[src/rtl/comp42_serial_ctrl.sv]
// Bit-serial 4:2 reduction of four unsigned operands into a redundant sum/carry pair.
// Define COMP42_FINAL_ADD_EN to insert a one-cycle ADD state that forms the carry-propagate result.
module comp42_serial_ctrl #(
  parameter  int WIDTH = 8,
  localparam int CW    = $clog2(WIDTH + 1)
) (
  input  logic             clk,
  input  logic             rst_n,
  input  logic             in_valid,
  output logic             in_ready,
  input  logic [WIDTH-1:0] op_a,
  input  logic [WIDTH-1:0] op_b,
  input  logic [WIDTH-1:0] op_c,
  input  logic [WIDTH-1:0] op_d,
  input  logic             flush,
  output logic             out_valid,
  input  logic             out_ready,
  output logic [WIDTH:0]   sum_vec,
  output logic [WIDTH:0]   carry_vec,
  output logic [WIDTH+1:0] result,
  output logic             busy
);

  typedef enum logic [1:0] {
    S_IDLE = 2'd0,
    S_RUN  = 2'd1,
`ifdef COMP42_FINAL_ADD_EN
    S_ADD  = 2'd2,
`endif
    S_DONE = 2'd3
  } state_t;

  // One 4:2 compressor column: two chained full adders; {cout, carry, sum}.
  function automatic logic [2:0] compress42(input logic x1, input logic x2, input logic x3,
                                            input logic x4, input logic cin);
    logic s1, c1, s2, c2;
    s1 = x1 ^ x2 ^ x3;
    c1 = (x1 & x2) | (x1 & x3) | (x2 & x3);
    s2 = s1 ^ x4 ^ cin;
    c2 = (s1 & x4) | (s1 & cin) | (x4 & cin);
    return {c1, c2, s2};
  endfunction

  state_t           state_q, state_d;
  logic [CW-1:0]    col_q, col_d;
  logic             cin_q, cin_d;
  logic [WIDTH-1:0] a_q, a_d, b_q, b_d, c_q, c_d, d_q, d_d;
  logic [WIDTH:0]   sum_vec_q, sum_vec_d, carry_vec_q, carry_vec_d;
  logic             last_col;
  logic [2:0]       col_out;

  assign last_col = (col_q == CW'(WIDTH));

  // The extension column zeroes the operand bits so only the final Cin lands in it.
  assign col_out = compress42(a_q[0] & ~last_col, b_q[0] & ~last_col,
                              c_q[0] & ~last_col, d_q[0] & ~last_col, cin_q);

`ifdef COMP42_FINAL_ADD_EN
  logic [WIDTH+1:0] result_q, result_d;
  assign result = result_q;
`else
  assign result = '0;
`endif

  always_comb begin
    state_d     = state_q;
    col_d       = col_q;
    cin_d       = cin_q;
    a_d         = a_q;
    b_d         = b_q;
    c_d         = c_q;
    d_d         = d_q;
    sum_vec_d   = sum_vec_q;
    carry_vec_d = carry_vec_q;
`ifdef COMP42_FINAL_ADD_EN
    result_d    = result_q;
`endif
    if (flush && state_q != S_IDLE) begin
      state_d = S_IDLE;
    end else begin
      case (state_q)
        S_IDLE: begin
          if (in_valid) begin
            a_d         = op_a;
            b_d         = op_b;
            c_d         = op_c;
            d_d         = op_d;
            col_d       = '0;
            cin_d       = 1'b0;
            sum_vec_d   = '0;
            carry_vec_d = '0;
            state_d     = S_RUN;
          end
        end
        S_RUN: begin
          for (int i = 0; i <= WIDTH; i++) begin
            if (col_q == CW'(i)) begin
              sum_vec_d[i]   = col_out[0];
              carry_vec_d[i] = col_out[1];
            end
          end
          cin_d = col_out[2];
          a_d   = a_q >> 1;
          b_d   = b_q >> 1;
          c_d   = c_q >> 1;
          d_d   = d_q >> 1;
          col_d = col_q + CW'(1);
          if (last_col) begin
`ifdef COMP42_FINAL_ADD_EN
            state_d = S_ADD;
`else
            state_d = S_DONE;
`endif
          end
        end
`ifdef COMP42_FINAL_ADD_EN
        S_ADD: begin
          result_d = {1'b0, sum_vec_q} + {carry_vec_q, 1'b0};
          state_d  = S_DONE;
        end
`endif
        S_DONE: begin
          if (out_ready) state_d = S_IDLE;
        end
        default: state_d = S_IDLE;
      endcase
    end
  end

  always_ff @(posedge clk) begin
    if (!rst_n) begin
      state_q     <= S_IDLE;
      col_q       <= '0;
      cin_q       <= 1'b0;
      a_q         <= '0;
      b_q         <= '0;
      c_q         <= '0;
      d_q         <= '0;
      sum_vec_q   <= '0;
      carry_vec_q <= '0;
`ifdef COMP42_FINAL_ADD_EN
      result_q    <= '0;
`endif
    end else begin
      state_q     <= state_d;
      col_q       <= col_d;
      cin_q       <= cin_d;
      a_q         <= a_d;
      b_q         <= b_d;
      c_q         <= c_d;
      d_q         <= d_d;
      sum_vec_q   <= sum_vec_d;
      carry_vec_q <= carry_vec_d;
`ifdef COMP42_FINAL_ADD_EN
      result_q    <= result_d;
`endif
    end
  end

  assign in_ready  = (state_q == S_IDLE);
  assign out_valid = (state_q == S_DONE);
  assign busy      = (state_q != S_IDLE);
  assign sum_vec   = sum_vec_q;
  assign carry_vec = carry_vec_q;

endmodule

[config.mk]
export PLATFORM = asap7
export DESIGN_NAME = comp42_serial_ctrl
export DESIGN_NICKNAME = d
export VERILOG_FILES = /design/src/rtl/comp42_serial_ctrl.sv
export SDC_FILE = /design/constraint.sdc
export NUM_CORES = 1
export LEC_CHECK = 0
export BUFFER_PORTS_ARGS = -buffer_cell BUFx2_ASAP7_75t_R
export CAP_MARGIN = 20
export CORE_ASPECT_RATIO = 1.4
export CORE_MARGIN = 1
export CORE_UTILIZATION = 45
export CORNER = TC
export DETAILED_ROUTE_END_ITERATION = 8
export PLACE_DENSITY = 0.8
export SLEW_MARGIN = 20
export SYNTH_ARGS = -nofsm -noshare
export SYNTH_HDL_FRONTEND = slang
export SYNTH_SLANG_ARGS = --single-unit
[constraint.sdc]
# times in ps, capacitances in fF
create_clock -name clk -period 240 [get_ports clk]
set_clock_uncertainty 20 [all_clocks]
set_input_delay 24 -clock clk [delete_from_list [all_inputs] [get_ports clk]]
set_output_delay 24 -clock clk [all_outputs]
set_load 5 [all_outputs]
* Word-level counts from Yosys, hierarchy flattened
Cells that the tools add are included.
Word-level totals: output and inout bits 31, latch bits 0, RAM bits 0, memory bits (read-only) 0, input port bits 37, word-level logic and storage cells 122, bits in registers 57, memories kept 0
Cells by class: reduce and logical (&&, ||, !) cells 17, $add $sub $neg 1, equality and inequality tests 21, shifts and indexed selects 0, multiplexer cells 37, $lt $le $gt $ge 0, div/mod/pow operators 0, bitwise logic cells 21, multiply operators 0
Operator list (count):
- $pmux W8 S2 | 4
- $pmux W9 S2 | 2
- $reduce_and A4 Y1 | 9
- $mux W8 | 4
- $ne A2 B2 Y1 const B | 10
- $mux W1 | 19
- $eq A4 B3 Y1 const B | 4
- $and A1 B1 Y1 | 10
- $mux W9 | 1
- $eq A4 B2 Y1 const B | 2
- $pmux W4 S2 | 1
- $mux W2 | 3
- $pmux W2 S3 | 1
- $reduce_and A3 Y1 | 2
- $add A4 B1 Y4 const B | 1
- $eq A4 B1 Y1 const B | 1
- $eq A4 B4 Y1 const B | 1
- $logic_not A4 Y1 | 1
- $mux W4 | 1
- $or A1 B1 Y1 | 4
- $reduce_bool A2 Y1 | 2
- $xor A1 B1 Y1 | 4
- $not A1 Y1 | 3
- $eq A2 B1 Y1 const B | 1
- 6 further kinds | 6

* Depth between registers and ports, before layout
Gate-level depths: netlist of the first run.
word-level depth 10, gate-level depth with buffers 7, depth with buffers taken out 5

* Worst setup path after synthesis of the first run
OpenSTA, ideal clock, no wires.
path kind register -> register, start point register state_q[0], end point register sum_vec_q[3], in the netlist sum_vec[3], data required time 200.5 ps, arrival time 238.4 ps, setup time 19.5 ps, buffers on the path 1, setup slack -37.9 ps, cell stages (with the launch flop) 7, cell sequence DFFHQNx1 -> AND2x4 -> OA211x2 -> AO32x1 -> BUFx6f -> AND4x1 -> AO211x2
Between the ends: cells in the longest elaborated chain, start to end 4
RTL lines:
- from (decl) | line 44 | state_t state_q, state_d;
- from (signal assigned) | line 145 | state_q <= state_d;
- parallel branches: the longest is 4 deep, another holds $reduce_and A4 Y1
- to (signal assigned) | line 152 | sum_vec_q <= sum_vec_d;
- to (decl) | line 48 | logic [WIDTH:0] sum_vec_q, sum_vec_d, carry_vec_q, carry_vec_d;
Parallel ways; which one is timed is not known. A chain may end at the register's enable or synchronous reset.

* Final worst setup path of the first run
Ends and elaborated chain as after synthesis.

==> results.toml, run 1 <==
[critical_path]
critPathCapture = "sum_vec[3]$_SDFFE_PN0P_"
biggest_fanout_along_the_worst_timing_path = 5
reg2reg_from = "state_q[0]$_SDFFE_PP0P_"
startpoint_type_of_the_worst_setup_path = "register"
crit_path_cell_trace = "BUFx6f, NOR2x2, OA211x2, AO32x2, AND4x1, AO211x2"
cp_peak_stage_delay_ps = 65
worst-endpoint-required_ps = 269
cp.buffers_inverters = 1
number_of_cell_instances_on_the_worst_register_to_register_path = 6
timing.critical_path.slowest_stage_cell = "DFFHQNx2_ASAP7_75t_R"
worst_path_arrival_ps = 306
cp_num_cells = 6
crit_start = "state_q[0]$_SDFFE_PP0P_"
endpoint_kind = "register"
ff2ff_setup_slack_ps = -37
path_class = "register to register"
worst_path_dominant_cell_family = "compound AO/OA/AOI/OAI gates"
reg2reg_to = "sum_vec[3]$_SDFFE_PN0P_"

[clock_tree]
cts-buffers-inserted = 9
ctsRootBufferMaster = "BUFx4_ASAP7_75t_R"
clkSlewWorstSetupHoldPaths_ps = 21
worstSkewPairLatency_ps = 61
clkSinkCount = 57
htreeDepth = 3
cts_max_path_buffers = 2
tritoncts = "done"

[global_routing]
grt_pass1_wl_um = 1700
global_route.overflow_total = 0
grt_pass1_vias = 3758
grt_start_max_net_pins = 25
globalRouteTotalUtil_pct = 9.15

[pwr]
power.internal_w = 0.000590
p_sw_share_pct = 28.8
p_sw_w = 0.000239
power_frac_seq_pct = 38.9
total_power_divided_by_cell_area_nw_per_um2 = 12800
p_leak_nw = 62.1
share_comb_of_total_power_pct = 28.4
max-vdd-ir-drop_uv = 5700
clkPwrFrac_pct = 32.7

[detailed_routing]
route.detailed.vias_per_inst = 6.57
routed_wirelength_um = 1080
drtIter0Drc = 63
antenna_violating_nets_post_route = 0
route.detailed.wl_per_inst_um = 1.83
pre_antenna_drt_iters = 2
route.vias.total = 3863
drc = 0

[die]
die-height_um = 13.9
start_util_pct = 46.5
core-area_um2 = 97.8
std_cell_rows = 43
die_width_um = 10.5
die-area_um2 = 146
ioPinCount = 68

[yosys]
synth_sequential_area_ratio_pct = 36.6
syn-instance-count = 333
netlist_area_um2 = 45.5
async_flop_share_pct = 0
synth.ff_latch_count = 57
avgSynthCellArea_um2 = 0.137
dominantRegCellSynth = "DFFHQNx1_ASAP7_75t_R"
synthDistinctLibCells = 36
number_of_warnings_reported_in_the_yosys_synthesis_log = 1

[timing]
rsz0062_at_grt = "true"
timing_worst_slew_pin_value_ps = 71.9
final.period_utilization_pct = 115
worst_slew_margin_rel_pct = 77.5
maxClockFrequency_mhz = 3610
timing.final.setup_violations = 60
layout_setup_ws_ps = -37.0
timing_hold_violations_final = 0
period_minus_slack_ps = 277
setup-tns-final_ps = -1670
timing_max_transition_violations_final = 0

[placed_design]
routabilityCongestion = 0.553
port_buffers = 57
dpl_worst_slack_ps = -32.4
hpwlAfterDp_um = 674

[min_path]
worst_hold_path_type = "primary input to register"

[final_layout]
finalNetCount = 534
drive_gt1_share_pct = 58.8
antenna_cells_inserted = 0
layout-area-overhead-vs-synth_pct = 42.1

[run_status]
failing_checks = "setup timing"
run_status = "complete, but fails checks"

[run]
max-cap-violations = 0
[metal layers]
metal | vias to the layer above | wire, µm | GRT usage (%)
M5 | 0 | 57 | 4.55
M4 | 61 | 88 | 2.80
M2 | 2071 | 342 | 16.3
M7 | - | 0 | 0
M3 | 232 | 588 | 20.6
M6 | 0 | 0 | 0
M1 | 1499 | - | -
[stage by stage]
stage | utilization, % | total power (W) | instance area [µm²] | std cells | hold WS [ps]
after floorplan | - | 0.000479 | 46.7 | 342 | 10.7
after global placement | 56.0 | 0.000518 | 54.8 | 499 | 30.5
after detailed placement | 56.0 | 0.000521 | 54.8 | 499 | 30.6
after CTS | 65.5 | 0.000824 | 64.1 | 583 | 0.555
after global routing | 66.1 | 0.000848 | 64.6 | 588 | 0.740
final | 66.1 | 0.000829 | 64.6 | 588 | 2.04
[state kept, by name, summed over array words and instances, names as in the netlist]
signal,flops
col_q,4
cin_q,1
a_q,8
state_q,2
carry_vec,9
c_q,8
d_q,8
b_q,8
sum_vec,9
[cell type report]
class	instances	area [µm²]
clock buffer	14	2.00
clock inverter	2	0.146
fill	443	33.2
inverter	32	1.55
multi-input combinational	211	25.2
sequential	57	16.7
tap	86	2.51
tie	10	0.437
timing repair buffer	176	16.2
[tightest hold or removal path, delay by kind of cell]
kind | cells | cell delay (ps)
compound gates | 2 | 32
buf+inv | 2 | 33
simple gates | 1 | 8
[synthesized netlist by cell type (2+ instances only)]
cell type             instances  share of area (%)
MAJx2_ASAP7_75t_R             2               0.58
OA21x2_ASAP7_75t_R            8                1.8
BUFx6f_ASAP7_75t_R            6                1.9
OAI21x1_ASAP7_75t_R           6                1.5
AND2x4_ASAP7_75t_R            2               0.64
NAND2x1_ASAP7_75t_R          33                6.3
BUFx3_ASAP7_75t_R             4               0.77
AOI21x1_ASAP7_75t_R           3               0.77
AND4x1_ASAP7_75t_R           12                2.7
OA211x2_ASAP7_75t_R          32                8.2
AO21x1_ASAP7_75t_R           13                2.5
NAND2x2_ASAP7_75t_R           2               0.64
NOR3x1_ASAP7_75t_R            3                1.1
DFFHQNx1_ASAP7_75t_R         57                 37
AO32x1_ASAP7_75t_R            6                1.5
AND3x1_ASAP7_75t_R           13                2.5
OR4x1_ASAP7_75t_R             2               0.45
AO221x2_ASAP7_75t_R           7                2.5
BUFx2_ASAP7_75t_R            24                3.8
OR3x1_ASAP7_75t_R             2               0.38
INVx2_ASAP7_75t_R             3               0.38
INVx1_ASAP7_75t_R            28                2.7
AND2x2_ASAP7_75t_R           23                4.4
XNOR2x2_ASAP7_75t_R           2               0.71
AOI211x1_ASAP7_75t_R         29                 11
[power groups by stage]
stage / logic (W) / clock network [W] / registers (W)
2_1_floorplan: 0.000146 / 0 / 0.000333
3_3_place_gp: 0.000185 / 0 / 0.000333
3_5_place_dp: 0.000187 / 0 / 0.000333
4_1_cts: 0.000229 / 0.000272 / 0.000322
5_1_grt: 0.000244 / 0.000280 / 0.000323
6_report: 0.000235 / 0.000271 / 0.000322
[worst min-delay path by stage]
| stage | start | to | slack [ps] | cells after the start |
|---|---|---|---|---|
| CTS | op_a[1] | a_q[1]$_SDFFE_PN0P_ | 0.6 | 5 |
| global placement | out_ready | state_q[0]$_SDFFE_PP0P_ | 31 | 3 |
| global route | op_a[2] | a_q[2]$_SDFFE_PN0P_ | 0.7 | 5 |
| floorplan | out_ready | state_q[0]$_SDFFE_PP0P_ | 11 | 2 |
| detailed placement | out_ready | state_q[0]$_SDFFE_PP0P_ | 31 | 3 |
| finish | op_a[1] | a_q[1]$_SDFFE_PN0P_ | 2 | 5 |
[kinds of logic (layout without fill, tap and decap cells)]
logic type	count (synthesis)	after routing	share of synthesized area, %
buffers and inverters	66	224	9.81
flip-flops	57	57	36.6
XOR/XNOR	4	5	1.44
AND/OR/NAND/NOR	97	97	20.6
adder cells (fa/ha/maj)	2	2	0.577
other	1	10	0.0962
AO/OA/AOI/OAI	106	107	31.0
[cell usage in the layout (no fill, tap or decap), drive strengths merged]
cell type,instances
AND3,13
OAI21,6
DFFHQN,57
OR3,2
XNOR2,3
NAND2,35
AO221,7
AO21,13
AND2,26
OA31,1
AOI21,3
OA21,9
AND4,13
OR4,3
XOR2,2
NOR2,2
AO32,6
BUF,190
INV,34
TIELO,10
OA211,32
NOR3,3
AO211,1
MAJ,2
AOI211,29
[repair_timing]
item / CTS / global route
hold endpoints to repair: 34 / 1
cloned: 10 / 0
gates resized for setup: 42 / 5
setup endpoints to repair: 59 / 60
hold buffers: 42 / 1
setup buffers: 16 / 5
pin swaps: 28 / 10
No activity file was read; power rests on OpenSTA's default activity.
==> run 2, diff against run 1 <==
==> constraint.sdc (replaced) <==
# times in ps, capacitances in fF
create_clock -name clk -period 240 [get_ports clk]
set_clock_uncertainty 20 [all_clocks]
set_input_delay 48 -clock clk [delete_from_list [all_inputs] [get_ports clk]]
set_output_delay 48 -clock clk [all_outputs]
set_load 5 [all_outputs]
==> run 2 against run 1 <==
  * The flow still finishes with violations (setup timing)
  * Maximum frequency shrank 1.1%
  * Global-route usage is 0.96 points lower
  * First-iteration DRC count is 33% higher
  * Combinational power fell by 8.9%
  * Sequential power about the same
  * Wire length fell by 10%
  * Core utilization is 5.0 points lower
  * Cell count is 8.3% lower
  * Sequential share of layout area rose by 2.1 points
==> results.toml, run 2 (synthesis gave the netlist of run 1 again) <==
[critical_path]
number_of_cell_instances_on_the_worst_register_to_register_path = 8
endpoint_kind = "register"
startpoint_type_of_the_worst_setup_path = "register"
worst_path_arrival_ps = 309
worst-endpoint-required_ps = 269
reg2reg_from = "state_q[0]$_SDFFE_PP0P_"
reg2reg_to = "col_q[1]$_SDFFE_PN0P_"
biggest_fanout_along_the_worst_timing_path = 7
path_class = "register to register"
ff2ff_setup_slack_ps = -40

[pwr]
total_power_divided_by_cell_area_nw_per_um2 = 13400
p_sw_w = 0.000225
power.internal_w = 0.000577
clkPwrFrac_pct = 33.1
share_comb_of_total_power_pct = 26.7
p_sw_share_pct = 28.1
p_leak_nw = 54.8
power_frac_seq_pct = 40.2
max-vdd-ir-drop_uv = 5570

[placed_design]
placedInstanceArea_um2 = 54.6
routabilityCongestion = 0.551
hpwlAfterDp_um = 661
port_buffers = 57
dpl_worst_slack_ps = -32.3

[run_status]
failing_checks = "setup timing"
run_status = "complete, but fails checks"

[global_routing]
global_route.overflow_total = 0
grt_pass1_wl_um = 1540
grt_pass1_vias = 3426
globalRouteTotalUtil_pct = 8.20
grt_start_max_net_pins = 34

[final_layout]
layout.cells.most_common = "BUFx2_ASAP7_75t_R"
drive_gt1_share_pct = 53.9
layout-area-overhead-vs-synth_pct = 31.4
finalNetCount = 485
layout_common_cells = "BUFx2_ASAP7_75t_R, DFFHQNx1_ASAP7_75t_R, BUFx3_ASAP7_75t_R, OA211x2_ASAP7_75t_R, AOI211x1_ASAP7_75t_R"
final_core_util_pct = 61.1
post_layout_instance_area_um2 = 59.7
antenna_cells_inserted = 0

[clock_tree]
ctsRootBufferMaster = "BUFx4_ASAP7_75t_R"
htreeDepth = 3
worstSkewPairLatency_ps = 62
clkSlewWorstSetupHoldPaths_ps = 21
cts-buffers-inserted = 9
cts_max_path_buffers = 2
clkSinkCount = 57
tritoncts = "done"

[timing]
timing.final.setup_violations = 60
timing_worst_slew_pin_value_ps = 60.9
final.period_utilization_pct = 117
timing_max_transition_violations_final = 0
worst_slew_margin_rel_pct = 81.0
hold_slack_ps = 5.16
layout_setup_ws_ps = -40.1
maxClockFrequency_mhz = 3570
timing_hold_violations_final = 0
period_minus_slack_ps = 280
rsz0062_at_grt = "true"

[die]
std_cell_rows = 43
start_util_pct = 46.5
core-area_um2 = 97.8
die_width_um = 10.5
ioPinCount = 68
die-area_um2 = 146
die-height_um = 13.9

[min_path]
hold-path-endpoint = "a_q[7]$_SDFFE_PN0P_"
worst_hold_path.num_cells = 3
worst_hold_path_type = "primary input to register"
min-delay-start = "op_a[7]"

[detailed_routing]
routed_wirelength_um = 969
drtIter0Drc = 84
drc = 0
route.vias.total = 3538
route.detailed.wl_per_inst_um = 1.80
pre_antenna_drt_iters = 4
antenna_violating_nets_post_route = 0
route.detailed.vias_per_inst = 6.56

[run]
max-cap-violations = 0
## run 2: changes by cell type in the layout (fill, tap and decap cells not counted), moves of 2 or more
cell	before	now
BUFx2_ASAP7_75t_R	97	60
BUFx6f_ASAP7_75t_R	19	13
BUFx12f_ASAP7_75t_R	4	2
BUFx4f_ASAP7_75t_R	3	1
## run 2: power by group through the flow
| stage | registers [W] | logic, W | clock network [W] |
|---|---|---|---|
| 2_1_floorplan | 0.000333 | 0.000146 | 0 |
| 3_5_place_dp | 0.000333 | 0.000187 | 0 |
| 4_1_cts | 0.000323 | 0.000203 | 0.000267 |
| 5_1_grt | 0.000324 | 0.000223 | 0.000275 |
| 3_3_place_gp | 0.000333 | 0.000185 | 0 |
| 6_report | 0.000323 | 0.000214 | 0.000266 |
## run 2: worst max-delay path, stage by stage, from the launching register on
cell and delay (ps):
DFFHQNx2_ASAP7_75t_R 59, BUFx3_ASAP7_75t_R 26, NOR2x2_ASAP7_75t_R 18, BUFx3_ASAP7_75t_R 22, OAI21x1_ASAP7_75t_R 30, BUFx6f_ASAP7_75t_R 31
AO21x1_ASAP7_75t_R 18, AO21x1_ASAP7_75t_R 21, AND2x2_ASAP7_75t_R 21
## run 2: worst max-delay path by stage
stage	from	to	slack [ps]
finish	state_q[0]$_SDFFE_PP0P_	col_q[1]$_SDFFE_PN0P_	-40
global route	state_q[0]$_SDFFE_PP0P_	busy	-47
CTS	state_q[0]$_SDFFE_PP0P_	busy	-38
detailed placement	a_q[0]$_SDFFE_PN0P_	sum_vec[3]$_SDFFE_PN0P_	-32
global placement	a_q[0]$_SDFFE_PN0P_	sum_vec[3]$_SDFFE_PN0P_	-28
floorplan	a_q[0]$_SDFFE_PN0P_	sum_vec[3]$_SDFFE_PN0P_	-33
## run 2: final cells by class
type / instances / area, µm²
inverters: 32 / 1.52
well taps: 86 / 2.51
clock buffers: 16 / 2.10
flip-flops and latches: 57 / 16.7
fillers: 469 / 38.1
multi-input cells: 211 / 25.1
repair buffers: 127 / 11.4
tie cells: 10 / 0.437
## run 2: routing by layer
layer / vias to the layer above / global-route usage [%] / wire [µm]
M1: 1400 / - / -
M2: 1844 / 16.0 / 320
M3: 243 / 17.1 / 509
M4: 51 / 2.72 / 90
M5: 0 / 4.16 / 48
M6: 0 / 0 / 0
M7: - / 0 / 0
## run 2: repair_timing
action | CTS | global route
hold buffers | 2 | 0
setup endpoints to repair | 58 | 60
hold endpoints to repair | 2 | 0
setup buffers | 7 | 10
cloned | 5 | 2
gates resized for setup | 22 | 2
pin swaps | 15 | 4
## run 2: stage by stage
| stage | instances | TNS [ps] | total power (W) |
|---|---|---|---|
| floorplan | 342 | -760 | 0.000479 |
| global placement | 497 | -1250 | 0.000518 |
| detailed placement | 497 | -1457 | 0.000520 |
| CTS | 527 | -1595 | 0.000793 |
| global route | 539 | -2228 | 0.000822 |
| finish | 539 | -1749 | 0.000802 |
==> run 3, diff against run 2 <==
- PLACE_DENSITY: 0.8 -> 0.77
- clock period: 240 -> 357 ps (I/O delays scaled with it)
==> run 3 against run 2 <==
  * The flow now finishes without violations
  * Design area down 13%
  * Critical path depth down 5
  * Cell count down 12%
  * Largest power group unchanged
  * Global-route usage down 1.1 points
  * First-iteration DRC count down 3.6%
  * Setup slack better by 71 ps
  * Via count down 12%
  * Count of clock-buffer cells in the layout down 3
  * Wire length down 16%
  * Register-to-register slack better by 75 ps
  * Total power down 40%
  * Sequential cell count unchanged
==> results.toml, run 3 (synthesis gave the netlist of run 1 again) <==
[run_status]
run_status = "complete, no violations"

[clock_tree]
post_cts_setup_bufs = 0
worstSkewPairLatency_ps = 61
cts-buffers-inserted = 9
cts_max_path_buffers = 2
htreeDepth = 3
cts_resized = 0
cts_hold_repair.buffers = 0
tritoncts = "done"
clkSlewWorstSetupHoldPaths_ps = 18
ctsRootBufferMaster = "BUFx4_ASAP7_75t_R"
clkSinkCount = 57

[timing]
hold_slack_ps = 15.4
setup-tns-final_ps = 0
period_minus_slack_ps = 326
timing_hold_violations_final = 0
worst_slew_margin_rel_pct = 67.0
timing_max_transition_violations_final = 0
timing_worst_slew_pin_value_ps = 106
maxClockFrequency_mhz = 3070
rsz0062_at_grt = "false"
timing.final.setup_violations = 0
final.period_utilization_pct = 91.3

[pwr]
power.internal_w = 0.000342
p_leak_nw = 42.4
max-vdd-ir-drop_uv = 3870
p_sw_w = 0.000140
p_sw_share_pct = 29.0
total_power_divided_by_cell_area_nw_per_um2 = 9260
clkPwrFrac_pct = 32.5
power_frac_seq_pct = 45.3
design_power_total_w = 0.000482
share_comb_of_total_power_pct = 22.2

[critical_path]
reg2reg_from = "state_q[0]$_SDFFE_PP0P_"
startpoint_type_of_the_worst_setup_path = "register"
biggest_fanout_along_the_worst_timing_path = 9
worst-endpoint-required_ps = 266
crit_start = "state_q[1]$_SDFFE_PP0P_"
path_class = "register to output port"
endpoint_kind = "output port"
worst_path_arrival_ps = 234

[final_layout]
final-instance-count-excl-fill = 472
final_core_util_pct = 53.2
drive_gt1_share_pct = 43.3
antenna_cells_inserted = 0
layout-area-overhead-vs-synth_pct = 14.5
finalNetCount = 420
layout_common_cells = "DFFHQNx1_ASAP7_75t_R, BUFx2_ASAP7_75t_R, NAND2x1_ASAP7_75t_R, OA211x2_ASAP7_75t_R, AOI211x1_ASAP7_75t_R"

[detailed_routing]
drtIter0Drc = 81
route.detailed.wl_per_inst_um = 1.72
drc = 0
route.detailed.vias_per_inst = 6.61
antenna_violating_nets_post_route = 0
route.vias.total = 3121
routed_wirelength_um = 811
pre_antenna_drt_iters = 4

[placed_design]
placedCellCount = 458
routabilityCongestion = 0.545
port_buffers = 57
hpwlAfterDp_um = 594

[die]
std_cell_rows = 43
start_util_pct = 46.5
core-area_um2 = 97.8
ioPinCount = 68
die-height_um = 13.9
die_width_um = 10.5
die-area_um2 = 146

[global_routing]
globalRouteTotalUtil_pct = 7.12
grt_pass1_vias = 3065
grt_pass1_wl_um = 1360
global_route.overflow_total = 0
grt_start_max_net_pins = 58

[min_path]
worst_hold_path_type = "primary input to register"
min-delay-start = "out_ready"

[run]
max-cap-violations = 0
==> run 3: changes by cell type in the layout (fill, tap and decap cells not counted), sizes merged <==
cell	previous run	this run
INV	32	33
OA21	9	8
XOR2	2	1
BUF	143	77
==> run 3: critical path, stage by stage, from the launching register on <==
cell                  delay (ps)
DFFHQNx1_ASAP7_75t_R          87
AND2x6_ASAP7_75t_R            48
INVx1_ASAP7_75t_R             10
BUFx2_ASAP7_75t_R             27
==> run 3: worst paths after layout <==
kind                                                 to  slack, ps  cells after the start
worst max register to register      c_q[4]$_SDFFE_PN0P_         35                      5
worst max-delay path                               busy         31                      3
worst min register to register      b_q[2]$_SDFFE_PN0P_         37                      1
worst min-delay path            state_q[1]$_SDFFE_PP0P_         15                      3
==> run 3: power groups by stage <==
| stage | Clock (W) | Sequential, W | Combinational [W] |
|---|---|---|---|
| after floorplan | 0 | 0.000224 | 0.0000942 |
| after CTS | 0.000159 | 0.000218 | 0.000107 |
| final | 0.000157 | 0.000218 | 0.000107 |
| after detailed placement | 0 | 0.000225 | 0.000107 |
| after global placement | 0 | 0.000225 | 0.000106 |
| after global routing | 0.000165 | 0.000219 | 0.000113 |
==> run 3: area by class of cell <==
type | count | area (µm²)
multi-input cells | 209 | 24.3
clock inverters | 1 | 0.0729
flip-flops and latches | 57 | 16.6
well taps | 86 | 2.51
fillers | 536 | 45.7
inverters | 32 | 1.49
tie cells | 10 | 0.437
clock buffers | 13 | 1.71
repair buffers | 64 | 4.88
==> run 3: stage by stage <==
| step | setup slack (ps) | cell area, µm² |
|---|---|---|
| CTS | 31.9 | 52.1 |
| finish | 31.1 | 52.1 |
| floorplan | 79.1 | 45.9 |
| detailed placement | 30.4 | 50.3 |
| global placement | 33.8 | 50.3 |
| global route | 23.9 | 52.1 |
==> run 3: layer usage <==
| metal | wire length, µm | vias to the layer above | global-route usage (%) |
|---|---|---|---|
| M1 | - | 1268 | - |
| M2 | 293 | 1637 | 14.1 |
| M3 | 407 | 170 | 14.5 |
| M4 | 67 | 46 | 2.33 |
| M5 | 42 | 0 | 3.85 |
| M6 | 0 | 0 | 0 |
| M7 | 0 | - | 0 |
